### config.mk
export PLATFORM = ihp-sg13g2
export DESIGN_NAME = comp
export DESIGN_NICKNAME = d
export VERILOG_FILES = /design/src/rtl/comp.sv
export SDC_FILE = /design/constraint.sdc
export NUM_CORES = 1
export LEC_CHECK = 0
export ABC_CLOCK_PERIOD_IN_PS = 1700
export BUFFER_PORTS_ARGS = -buffer_cell sg13g2_buf_2
export CAP_MARGIN = 20
export CORE_MARGIN = 35
export CORE_UTILIZATION = 35
export CTS_BUF_LIST = sg13g2_buf_2 sg13g2_buf_4 sg13g2_buf_8
export CTS_CLUSTER_SIZE = 5
export DETAILED_ROUTE_END_ITERATION = 8
export PLACE_DENSITY = 0.6
export REMOVE_ABC_BUFFERS = 1
export SYNTH_ARGS = -nofsm -noshare
export SYNTH_HDL_FRONTEND = slang
export SYNTH_SLANG_ARGS = --single-unit
export TNS_END_PERCENT = 50
### constraint.sdc
create_clock -name clk -period 1.7 [get_ports clk]
set_input_delay 0.34 -clock clk [delete_from_list [all_inputs] [get_ports clk]]
set_output_delay 0.34 -clock clk [all_outputs]
set_load 0.02 [all_outputs]
### src/rtl/comp.sv
// Three-input sorter: registers min/mid/max of (a,b,c) together with the source
// index of each, one cycle after in_valid. Ties resolve by source priority a < b < c.
module comp #(
  parameter int WIDTH = 7
) (
  input  logic             clk,
  input  logic             rst_n,
  input  logic             in_valid,
  input  logic [WIDTH-1:0] a,
  input  logic [WIDTH-1:0] b,
  input  logic [WIDTH-1:0] c,
  output logic [WIDTH-1:0] min,
  output logic [WIDTH-1:0] mid,
  output logic [WIDTH-1:0] max,
  output logic [1:0]       min_idx,
  output logic [1:0]       mid_idx,
  output logic [1:0]       max_idx,
  output logic             out_valid
);

  // Handshake: valid-only, no backpressure. A triple is accepted on every rising
  // edge with in_valid=1; out_valid is high for exactly the following cycle.

  logic [WIDTH-1:0] min_d, min_q, mid_d, mid_q, max_d, max_q;
  logic [1:0]       min_idx_d, min_idx_q, mid_idx_d, mid_idx_q, max_idx_d, max_idx_q;
  logic             out_valid_d, out_valid_q;
  logic [1:0]       rank_a, rank_b, rank_c;

  // Rank = number of operands ordered before this one; an equal operand with a
  // lower source index counts as smaller, so the ranks are always a permutation.
  always_comb begin
    rank_a = {1'b0, (b <  a)} + {1'b0, (c <  a)};
    rank_b = {1'b0, (a <= b)} + {1'b0, (c <  b)};
    rank_c = {1'b0, (a <= c)} + {1'b0, (b <= c)};
  end

  always_comb begin
    min_d       = min_q;
    mid_d       = mid_q;
    max_d       = max_q;
    min_idx_d   = min_idx_q;
    mid_idx_d   = mid_idx_q;
    max_idx_d   = max_idx_q;
    out_valid_d = in_valid;
    if (in_valid) begin
      min_d     = (rank_a == 2'd0) ? a : (rank_b == 2'd0) ? b : c;
      min_idx_d = (rank_a == 2'd0) ? 2'd0 : (rank_b == 2'd0) ? 2'd1 : 2'd2;
      mid_d     = (rank_a == 2'd1) ? a : (rank_b == 2'd1) ? b : c;
      mid_idx_d = (rank_a == 2'd1) ? 2'd0 : (rank_b == 2'd1) ? 2'd1 : 2'd2;
      max_d     = (rank_a == 2'd2) ? a : (rank_b == 2'd2) ? b : c;
      max_idx_d = (rank_a == 2'd2) ? 2'd0 : (rank_b == 2'd2) ? 2'd1 : 2'd2;
    end
  end

  always_ff @(posedge clk or negedge rst_n) begin
    if (!rst_n) begin
      min_q       <= '0;
      mid_q       <= '0;
      max_q       <= '0;
      min_idx_q   <= 2'd0;
      mid_idx_q   <= 2'd1;
      max_idx_q   <= 2'd2;
      out_valid_q <= 1'b0;
    end else begin
      min_q       <= min_d;
      mid_q       <= mid_d;
      max_q       <= max_d;
      min_idx_q   <= min_idx_d;
      mid_idx_q   <= mid_idx_d;
      max_idx_q   <= max_idx_d;
      out_valid_q <= out_valid_d;
    end
  end

  assign min       = min_q;
  assign mid       = mid_q;
  assign max       = max_q;
  assign min_idx   = min_idx_q;
  assign mid_idx   = mid_idx_q;
  assign max_idx   = max_idx_q;
  assign out_valid = out_valid_q;

endmodule

### Word-level counts from Yosys, hierarchy flattened

Index checks and enable logic that the tools add are counted.
W data, S select, Z words.

* word-level logic and storage cells: 31
* bits in read-only memories: 0
* bits of input ports: 24
* latch bits: 0
* output and inout port bits: 28
* bits in writable memories: 0
* memories kept: 0
* bits in registers: 28

* magnitude comparators: 4
* muxes and demuxes: 12
* shift operators: 0
* div/mod/pow operators: 0
* reduce and logical (&&, ||, !) cells: 2
* bitwise logic cells: 0
* equal/unequal tests: 4
* $add $sub $neg: 2
* multiply operators: 0

Operator list (count)
* $mux W7: 6
* $lt A7 B7 Y1: 3
* $mux W2: 6
* $le A7 B7 Y1: 1
* $add A1 B1 Y2: 2
* $eq A2 B1 Y1 const B: 2
* $eq A2 B2 Y1 const B: 2
* $logic_not A2 Y1: 2

### Longest topological paths before layout

Gate-level depths: netlist of the first run.

* depth after elaboration: 5
* depth in mapped cells: 9

### Worst setup path before layout of the first run

No wires, ideal clock.

* path kind: input port to flip-flop
* start point: input port a[5]
* end point: register mid_q[0] (netlist: mid[0])
* cell stages on the path: 9
* arrival time: 1365 ps
* setup time: 119 ps
* setup slack: 216 ps
* cells stage by stage: xnor2_1 -> and4_1 -> and4_1 -> a221oi_1 -> buf_2 -> buf_4 -> nor3_2 -> o21ai_1 -> a21o_1

* cells in the longest elaborated chain, start to end: 5
* elaborated cells on any way between the ends: 9

RTL lines
* start, declared: RTL line 9 `input logic [WIDTH-1:0] a,`
* $le A7 B7 Y1: RTL line 33 `rank_b = {1'b0, (a <= b)} + {1'b0, (c < b)};`
* $add A1 B1 Y2: RTL line 33
* $eq A2 B1 Y1: RTL line 48 `mid_d = (rank_a == 2'd1) ? a : (rank_b == 2'd1) ? b : c;`
* $mux W7: RTL line 48
* $mux W7 *: RTL line 48
* end signal, assigned: RTL line 66 `mid_q <= mid_d;`
* end, declared: RTL line 24 `logic [WIDTH-1:0] min_d, min_q, mid_d, mid_q, max_d, max_q;`

Mark *: on every way between the ends. The rest lies on a longest branch, timed or not.
A chain may end at the register's enable or synchronous reset.

### Worst setup path in the final report of the first run

* start point: input port a[3]
* end point: register min_q[6] (netlist: min[6])

* cells in the longest elaborated chain, start to end: 5
* elaborated cells on any way between the ends: 9

RTL lines
* $le A7 B7 Y1: RTL line 33
* $add A1 B1 Y2: RTL line 33
* $logic_not A2 Y1: RTL line 46 `min_d = (rank_a == 2'd0) ? a : (rank_b == 2'd0) ? b : c;`
* $mux W7: RTL line 46
* $mux W7 *: RTL line 46
* end signal, assigned: RTL line 65 `min_q <= min_d;`
* end, declared: RTL line 24

Marks and branches as above.

==> impl_metrics.json, run 1 <==
{
  "die_w_um": 166.9,
  "antenna_found_initial": 0,
  "die_height_um": 166.9,
  "netlist_instances": 222,
  "vias": 1934,
  "ctsResizeCount": 0,
  "ys_types": 27,
  "end_kind": "flip-flop",
  "dr.pass1.iters": 4,
  "cpMostUsedCell": "a221oi_1",
  "power_mw": 1.850,
  "power.density_nw_per_um2": 442.6,
  "fillCellCount": 549,
  "cts_root_buf": "buf_4",
  "clk_pin_slew_worst_paths_ps": 60,
  "syn_to_final_growth_pct": 27.15,
  "design_area_um2": 4180,
  "syn_area_per_cell_um2": 14.81,
  "nNetsFinal": 345,
  "critPathRequiredTime_ps": 1790,
  "grt_usage": 0.04208,
  "hold_path.class": "flip-flop to flip-flop",
  "rsz0062_at_grt": "false",
  "dieArea_um2": 27860,
  "ir_drop_v": 0.004757,
  "ys_top_cells_by_count": "o21ai_1, dfrbpq_1, a221oi_1, inv_1, nand2_1",
  "n_tap_cell": 0,
  "grt_max_degree": 9,
  "rows": 24,
  "skew_ps": 0,
  "io_buffers": 51,
  "place_area_um2": 4090,
  "finalSetupViolCount": 0,
  "critPathMaxFanout": 8,
  "hpwlAfterDp_mm": 7.486,
  "cts_hold_buf": 0,
  "ant_nets": 0,
  "synth_top_cell_by_area": "dfrbpq_1",
  "path_class": "input pin to flip-flop",
  "status": "finished, final reports clean",
  "drive_gt1_frac": 0.2288,
  "yosys.area.top_type_share": 0.4172,
  "report.final.hold_viol_count": 0,
  "grt_pass1_vias": 2056,
  "yosysSeqAreaShare": 0.4172,
  "fmax_mhz": 645.1,
  "yosysMostFrequentCell": "o21ai_1",
  "cts_tree": "built",
  "cts_buffer_depth": 2,
  "seqCellArea_um2": 1372,
  "worst_slack_ps": 149.8,
  "drt_iter0_drc": 87,
  "synth.cell_area_um2": 3288,
  "grt_overflow": 0,
  "h-tree-depth": 2,
  "routedWlPerCell_um": 28.25,
  "drv_cap": 0,
  "r2r.worst_path.cells": 2,
  "synth_area_leaders": "dfrbpq_1, a221oi_1, o21ai_1",
  "yosysWarningCount": 1,
  "slew_violations": 0,
  "synth_ff_type": "dfrbpq_1",
  "cp.arrival_ps": 1640,
  "num_antenna_cells": 0,
  "crit_cells": 10,
  "start_util": 0.3756,
  "cts_sinks": 28,
  "cts_buffers": 5,
  "wl_mm": 9.012,
  "hold_depth": 2,
  "min_period_over_period": 0.9119,
  "coreArea_um2": 8753,
  "ys_ff_latch": 28,
  "drc": 0,
  "period_minus_slack_ps": 1550,
  "leakage_nw": 303.2,
  "startpoint_type": "input pin",
  "clk_latency_ps": 200,
  "drv_fanout": 0,
  "vias_per_cell": 6.063,
  "post-place-ws_ps": -162.5,
  "place_congestion": 0.5175,
  "slowest_delay_ps": 220,
  "multi_input_area_um2": 1689,
  "worstMarginPinSlew_ps": 245.4,
  "grt_pass1_wl_mm": 13.38,
  "crit_family": "compound AO/OA/AOI/OAI gates",
  "slew_headroom": 0.9021,
  "crit_buf_inv": 3,
  "ios": 52,
  "crit_chain": "buf_2 -> xor2_1 -> a221oi_1 -> nand3b_1 -> a221oi_1 -> buf_8 -> buf_1 -> mux2_1 -> a22oi_1 -> a21oi_1",
  "crit_path_top_delay_cell": "a221oi_1"
}
## cell usage in the layout (no fill, tap or decap), types with 4 or more instances in the layout
cell,n
nand3_1,7
nand2b_1,12
nor2b_1,16
mux2_1,5
inv_1,22
a221oi_1,23
o21ai_1,33
buf_4,6
buf_2,60
xnor2_1,4
dfrbpq_1,28
nand2_1,18
a21oi_1,5
nor2_1,6
buf_1,39
a21o_1,14
## cell families after synthesis
kind of cell              Yosys count  share of synthesized area
xor gates and xnor gates            7                    0.03091
buffers and inverters              35                    0.06899
and+or+nand+nor                    69                     0.1849
AOI/OAI and AO/OA                  78                     0.2704
muxes                               5                    0.02759
DFF                                28                     0.4172
## final timing paths
| check | from | end | slack [ps] |
|---|---|---|---|
| setup / recovery | a[3] | min[6] | 150 |
| hold / removal | max[4] | max[4] | 300 |
| setup reg to reg | mid[3] | mid[3] | 1210 |
| hold reg to reg | max[4] | max[4] | 300 |
| max in group asynchronous | rst_n | min[4] | 910 |
| min in group asynchronous | rst_n | min[1] | 370 |
## sequential cells by signal, indices dropped and copies added, names as in the netlist
register and flops:
min 7, mid_idx 2, mid 7, max 7, max_idx 2, out_valid 1
min_idx 2
## timing repair
action	4_1_cts	5_1_grt
setup buffers	0	2
endpoints found under the setup margin	0	7
hold endpoints to repair	0	0
## per-layer routing
| layer | up-vias | wire length (um) | global-route usage |
|---|---|---|---|
| Metal1 | 1011 | - | - |
| Metal2 | 879 | 4304 | 0.09337 |
| Metal3 | 40 | 4398 | 0.07641 |
| Metal4 | 4 | 280 | 0 |
| Metal5 | - | 28 | 0 |
## power breakdown
group	switching, mW	internal [mW]
sequential	0.0313	1.02
clock	0.149	0.109
combinational	0.295	0.246
total	0.475	1.37
## layout make-up
| cell class | instances | share of cell area |
|---|---|---|
| Inverter | 24 | 0.03212 |
| Clock buffer | 5 | 0.01736 |
| Timing Repair Buffer | 103 | 0.2183 |
| Sequential cell | 28 | 0.3281 |
| Multi-Input combinational cell | 159 | 0.4041 |
## worst reg2reg max path, stage by stage (launching register included)
cell      delay (ps)
dfrbpq_1         200
nor2b_1          100
a21o_1            80
## metrics by stage
stage | TNS (ps) | util | hold slack (ps) | std cells
2_1_floorplan | -4206 | - | 291.4 | 211
3_3_place_gp | -676.6 | 0.4672 | 280.1 | 312
3_5_place_dp | -1176 | 0.4672 | 282.2 | 312
4_1_cts | 0 | 0.4755 | 300.0 | 317
5_1_grt | 0 | 0.4776 | 319.4 | 319
6_report | 0 | 0.4776 | 295.4 | 319
(Power assumes the default switching activity.)
==> run 2, diff against run 1 <==
--- a/config.mk
+++ b/config.mk
@@ -9,11 +9,11 @@
 export BUFFER_PORTS_ARGS = -buffer_cell sg13g2_buf_2
 export CAP_MARGIN = 20
 export CORE_MARGIN = 35
-export CORE_UTILIZATION = 35
+export CORE_UTILIZATION = 40
 export CTS_BUF_LIST = sg13g2_buf_2 sg13g2_buf_4 sg13g2_buf_8
 export CTS_CLUSTER_SIZE = 5
 export DETAILED_ROUTE_END_ITERATION = 8
-export PLACE_DENSITY = 0.6
+export PLACE_DENSITY = 0.67
 export REMOVE_ABC_BUFFERS = 1
 export SYNTH_ARGS = -nofsm -noshare
 export SYNTH_HDL_FRONTEND = slang
==> impl_metrics.json, run 2 (synthesized netlist as in run 1, its figures left out) <==
{
  "fmax_mhz": 616.7,
  "clk_pin_slew_worst_paths_ps": 60,
  "post-place-ws_ps": -167.5,
  "routedWlPerCell_um": 29.15,
  "grt_pass1_wl_mm": 13.69,
  "ir_drop_v": 0.005647,
  "wl_metal2_mm": 4.415,
  "drc": 0,
  "cts_buffer_depth": 2,
  "worstMarginPinSlew_ps": 242.4,
  "cp.arrival_ps": 1710,
  "drv_cap": 0,
  "final_cell_mix": "buf_2, buf_1, o21ai_1",
  "slew_headroom": 0.9033,
  "grt_usage": 0.04649,
  "clk_latency_ps": 200,
  "num_antenna_cells": 0,
  "slew_violations": 0,
  "grt_pass1_vias": 2036,
  "die_height_um": 160.7,
  "place_area_um2": 4017,
  "nNetsFinal": 339,
  "status": "finished, final reports clean",
  "drv_fanout": 0,
  "cts_root_buf": "buf_4",
  "critPathRequiredTime_ps": 1790,
  "io_buffers": 51,
  "end_kind": "flip-flop",
  "wl_mm": 9.124,
  "n_tap_cell": 0,
  "path_class": "input pin to flip-flop",
  "die_w_um": 160.7,
  "grt_overflow": 0,
  "hpwlAfterDp_mm": 7.387,
  "min_period_over_period": 0.9538,
  "report.final.hold_viol_count": 0,
  "finalSetupViolCount": 0,
  "place_congestion": 0.5075,
  "h-tree-depth": 2,
  "syn_to_final_growth_pct": 25.28,
  "skew_ps": 0,
  "drt_iter0_drc": 104,
  "hold_path.class": "input pin to flip-flop",
  "fillCellCount": 489,
  "stdcell_count": 313,
  "rsz0062_at_grt": "false",
  "cts_sinks": 28,
  "cts_hold_buf": 0,
  "design_area_um2": 4119,
  "critPathMaxFanout": 7,
  "dieArea_um2": 25810,
  "ant_nets": 0,
  "start_util": 0.4191,
  "ios": 52,
  "drive_gt1_frac": 0.2204,
  "startpoint_type": "input pin",
  "vias_per_cell": 6.176,
  "grt_max_degree": 9,
  "period_minus_slack_ps": 1621,
  "wl_metal4_um": 371,
  "dr_wl_metal3_mm": 4.337,
  "rows": 23,
  "antenna_found_initial": 0,
  "cts_buffers": 5,
  "leakage_nw": 250.0,
  "highest_layer": "Metal4",
  "power.density_nw_per_um2": 448.5,
  "worst_slack_ps": 78.56,
  "coreArea_um2": 7845,
  "power_mw": 1.847,
  "vias": 1933,
  "final_common_cell": "buf_2",
  "dr.pass1.iters": 4,
  "cts_tree": "built",
  "place_inst": 307
}
-- run 2: cell count changes in the layout (fill, tap and decap cells not counted), sizes merged --
| cell | change |
|---|---|
| buf | -6 |
-- run 2: layer usage --
layer | GRT usage | vias up
Metal5 | 0 | -
Metal4 | 0.001863 | 0
Metal3 | 0.08048 | 57
Metal2 | 0.1062 | 875
Metal1 | - | 1001
-- run 2: final timing paths --
check                      depth (start not counted)  startpoint  slack, ps          to
min in group asynchronous                          1       rst_n        390      min[2]
setup / recovery                                  10        a[3]         80      mid[0]
hold / removal                                     1    in_valid        300   out_valid
hold reg to reg                                    2      max[2]        300      max[2]
max in group asynchronous                          2       rst_n       1000  max_idx[0]
setup reg to reg                                   2      mid[0]       1190      mid[0]
-- run 2: what timing repair did --
action | 4_1_cts | 5_1_grt
setup buffers | 0 | 1
resized for setup | 0 | 1
hold endpoints to repair | 0 | 0
endpoints found under the setup margin | 0 | 8
-- run 2: layout make-up --
| class | instances | area, um2 | area share |
|---|---|---|---|
| repair buffers | 97 | 845.5 | 0.2053 |
| clock buffers | 5 | 72.58 | 0.01762 |
| multi-input cells | 159 | 1695 | 0.4115 |
| flip-flops and latches | 28 | 1372 | 0.3330 |
| inverters | 24 | 134.3 | 0.03260 |
-- run 2: worst max-delay path, stage by stage --
cell,delay (ps)
buf_2,60
xor2_1,100
a221oi_1,150
nand3b_1,150
a221oi_1,200
buf_2,170
xor2_1,90
buf_4,120
a221oi_1,180
a21o_1,140
-- run 2: per-stage QoR --
step / util / hold WS, ps / TNS, ps
final: 0.5250 / 297.8 / 0
after global routing: 0.5250 / 294.4 / 0
after floorplan: - / 291.4 / -4206
after detailed placement: 0.5120 / 280.0 / -1569
after global placement: 0.5120 / 278.6 / -1309
after CTS: 0.5213 / 299.6 / 0
-- run 2: power by group --
| group | switching, mW | internal, mW | total (mW) |
|---|---|---|---|
| clock network | 0.152 | 0.109 | 0.261 |
| registers | 0.0311 | 1.02 | 1.05 |
| logic | 0.297 | 0.239 | 0.536 |
==> run 3, diff against run 2 <==
--- a/config.mk
+++ b/config.mk
@@ -5,6 +5,7 @@
 export SDC_FILE = /design/constraint.sdc
 export NUM_CORES = 1
 export LEC_CHECK = 0
+export ABC_AREA = 1
 export ABC_CLOCK_PERIOD_IN_PS = 1700
 export BUFFER_PORTS_ARGS = -buffer_cell sg13g2_buf_2
 export CAP_MARGIN = 20
@@ -13,7 +14,7 @@
 export CTS_BUF_LIST = sg13g2_buf_2 sg13g2_buf_4 sg13g2_buf_8
 export CTS_CLUSTER_SIZE = 5
 export DETAILED_ROUTE_END_ITERATION = 8
-export PLACE_DENSITY = 0.67
+export PLACE_DENSITY = 0.66
 export REMOVE_ABC_BUFFERS = 1
 export SYNTH_ARGS = -nofsm -noshare
 export SYNTH_HDL_FRONTEND = slang
==> impl_metrics.json, run 3 <==
{
  "status": "finished, final reports clean",
  "fillCellCount": 554,
  "clk_latency_ps": 200,
  "yosysSeqAreaShare": 0.3901,
  "drv_cap": 0,
  "routedWlPerCell_um": 24.77,
  "clockPowerShare": 0.139,
  "finalSetupViolCount": 0,
  "path_class": "input pin to flip-flop",
  "cts_root_buf": "buf_4",
  "p_sw_mw": 0.4931,
  "ios": 52,
  "cp.arrival_ps": 1580,
  "rsz0062_at_grt": "false",
  "drt_iter0_drc": 118,
  "yosysWarningCount": 1,
  "syn_area_per_cell_um2": 12.08,
  "cts_buffers": 5,
  "synth_ff_type": "dfrbpq_1",
  "critPathRequiredTime_ps": 1780,
  "drv_fanout": 0,
  "end_kind": "flip-flop",
  "fmax_mhz": 667.8,
  "grt_pass1_wl_mm": 13.44,
  "cts_setup_buffers": 0,
  "ys_types": 24,
  "report.final.hold_viol_count": 0,
  "crit_chain": "buf_2 -> xor2_1 -> nor2_2 -> nor2b_2 -> a21oi_1 -> nor2b_1 -> buf_2 -> nand2_2 -> nand2_2 -> buf_8 -> nor2_1 -> nor2_1 -> nand2_1 -> nand2_1",
  "power_mw": 1.820,
  "critPathMaxFanout": 6,
  "power.density_nw_per_um2": 431.8,
  "place_congestion": 0.4968,
  "vias_per_cell": 5.581,
  "place_inst": 360,
  "slowest_delay_ps": 150,
  "cts_hold_buf": 0,
  "crit_cells": 14,
  "io_buffers": 51,
  "final_cell_mix": "nand2_1, buf_2, nand3_1",
  "ys_top_cells_by_count": "nand2_1, nand3_1, dfrbpq_1, inv_1, nor2_1",
  "ir_drop_v": 0.003580,
  "yosysMostFrequentCell": "nand2_1",
  "slew_headroom": 0.9031,
  "num_antenna_cells": 0,
  "r2r.worst_path.cells": 2,
  "grt_max_degree": 9,
  "hold_depth": 2,
  "vias": 2037,
  "min_period_over_period": 0.8808,
  "leakage_nw": 279.9,
  "period_minus_slack_ps": 1497,
  "combPwrFrac": 0.286,
  "nNetsFinal": 391,
  "synth_top_cell_by_area": "dfrbpq_1",
  "final_common_cell": "nand2_1",
  "worstMarginPinSlew_ps": 242.9,
  "die_height_um": 163.8,
  "cts_tree": "built",
  "h-tree-depth": 2,
  "setup-tns-final_ps": 0,
  "n_tap_cell": 0,
  "antenna_found_initial": 0,
  "die_w_um": 163.8,
  "wl_mm": 9.041,
  "p_seq_frac": 0.575,
  "crit_family": "simple AND/OR/NAND/NOR gates",
  "grt_pass1_vias": 2066,
  "coreArea_um2": 8491,
  "slew_violations": 0,
  "power.share.switching": 0.2710,
  "synth_area_leaders": "dfrbpq_1, nand2_1, nand3_1",
  "clk_pin_slew_worst_paths_ps": 40,
  "syn_to_final_growth_pct": 19.87,
  "grt_overflow": 0,
  "crit_path_top_delay_cell": "nor2b_2",
  "rows": 24,
  "cts_buffer_depth": 2,
  "skew_ps": 0,
  "ys_ff_latch": 28,
  "dr.pass1.iters": 4,
  "drive_gt1_frac": 0.2247,
  "crit_buf_inv": 3,
  "hpwlAfterDp_mm": 7.420,
  "hold_path.class": "flip-flop to flip-flop",
  "start_util": 0.4141,
  "ctsResizeCount": 0,
  "cts_sinks": 28,
  "stdcell_count": 365,
  "synth.cell_area_um2": 3516,
  "netlist_instances": 291,
  "drc": 0,
  "p_int_mw": 1.326,
  "yosys.area.top_type_share": 0.3901,
  "startpoint_type": "input pin",
  "grt_usage": 0.04505,
  "ant_nets": 0,
  "dieArea_um2": 26820
}
## run 3: changes by cell type in the layout (fill, tap and decap cells not counted), sizes merged, moves of 18 or more
cell and delta:
nand2 +77, nor2 +27, nand3 +25, a221oi -23, a21oi +18, buf -18, o21ai -18
## run 3: layer usage
layer	vias to the layer above	wire length, um	GRT usage
Metal2	901	4622	0.1075
Metal4	2	149	0
Metal1	1108	-	-
Metal5	-	15	0
Metal3	26	4254	0.07594
## run 3: worst register-to-register path, stage by stage (launching register included)
cell and delay [ps]:
dfrbpq_1 190, inv_1 30, o21ai_1 80
## run 3: area by class of cell
cell class | instances | area (um2) | share of cell area
clock buffers | 5 | 72.58 | 0.01722
inverters | 31 | 183.3 | 0.04348
multi-input cells | 222 | 1863 | 0.4421
repair buffers | 79 | 723.9 | 0.1718
flip-flops and latches | 28 | 1372 | 0.3254
## run 3: power groups by stage
stage	sequential, mW	clock (mW)	combinational (mW)
final	1.05	0.253	0.521
after global routing	1.05	0.288	0.581
after CTS	1.05	0.267	0.533
after detailed placement	1.06	0	0.529
after global placement	1.06	0	0.527
after floorplan	1.12	0	0.218
## run 3: per-stage QoR
step	hold slack (ps)	setup slack [ps]	utilization	instance area, um2
after global placement	279.1	75.69	0.4878	4142
after global routing	309.2	92.69	0.4964	4215
after CTS	296.5	222.5	0.4964	4215
after floorplan	267.9	-47.31	-	3418
final	291.4	202.6	0.4964	4215
after detailed placement	280.7	50.90	0.4878	4142
## run 3: cells by family (layout without fill, tap and decap cells)
logic type / Yosys count / count (layout) / synth area share
xor gates and xnor gates: 2 / 2 / 0.008257
buffers and inverters: 41 / 115 / 0.07999
and+or+nand+nor: 172 / 172 / 0.3906
DFF: 28 / 28 / 0.3901
AOI/OAI and AO/OA: 48 / 48 / 0.1310
## run 3: final timing paths
| check | from | endpoint | slack [ps] |
|---|---|---|---|
| min in group asynchronous | rst_n | min[1] | 350 |
| max in group asynchronous | rst_n | out_valid | 870 |
| min | min[2] | min[2] | 290 |
| max reg2reg | min[3] | min[3] | 1270 |
| min reg2reg | min[2] | min[2] | 290 |
| max | a[6] | mid[2] | 200 |
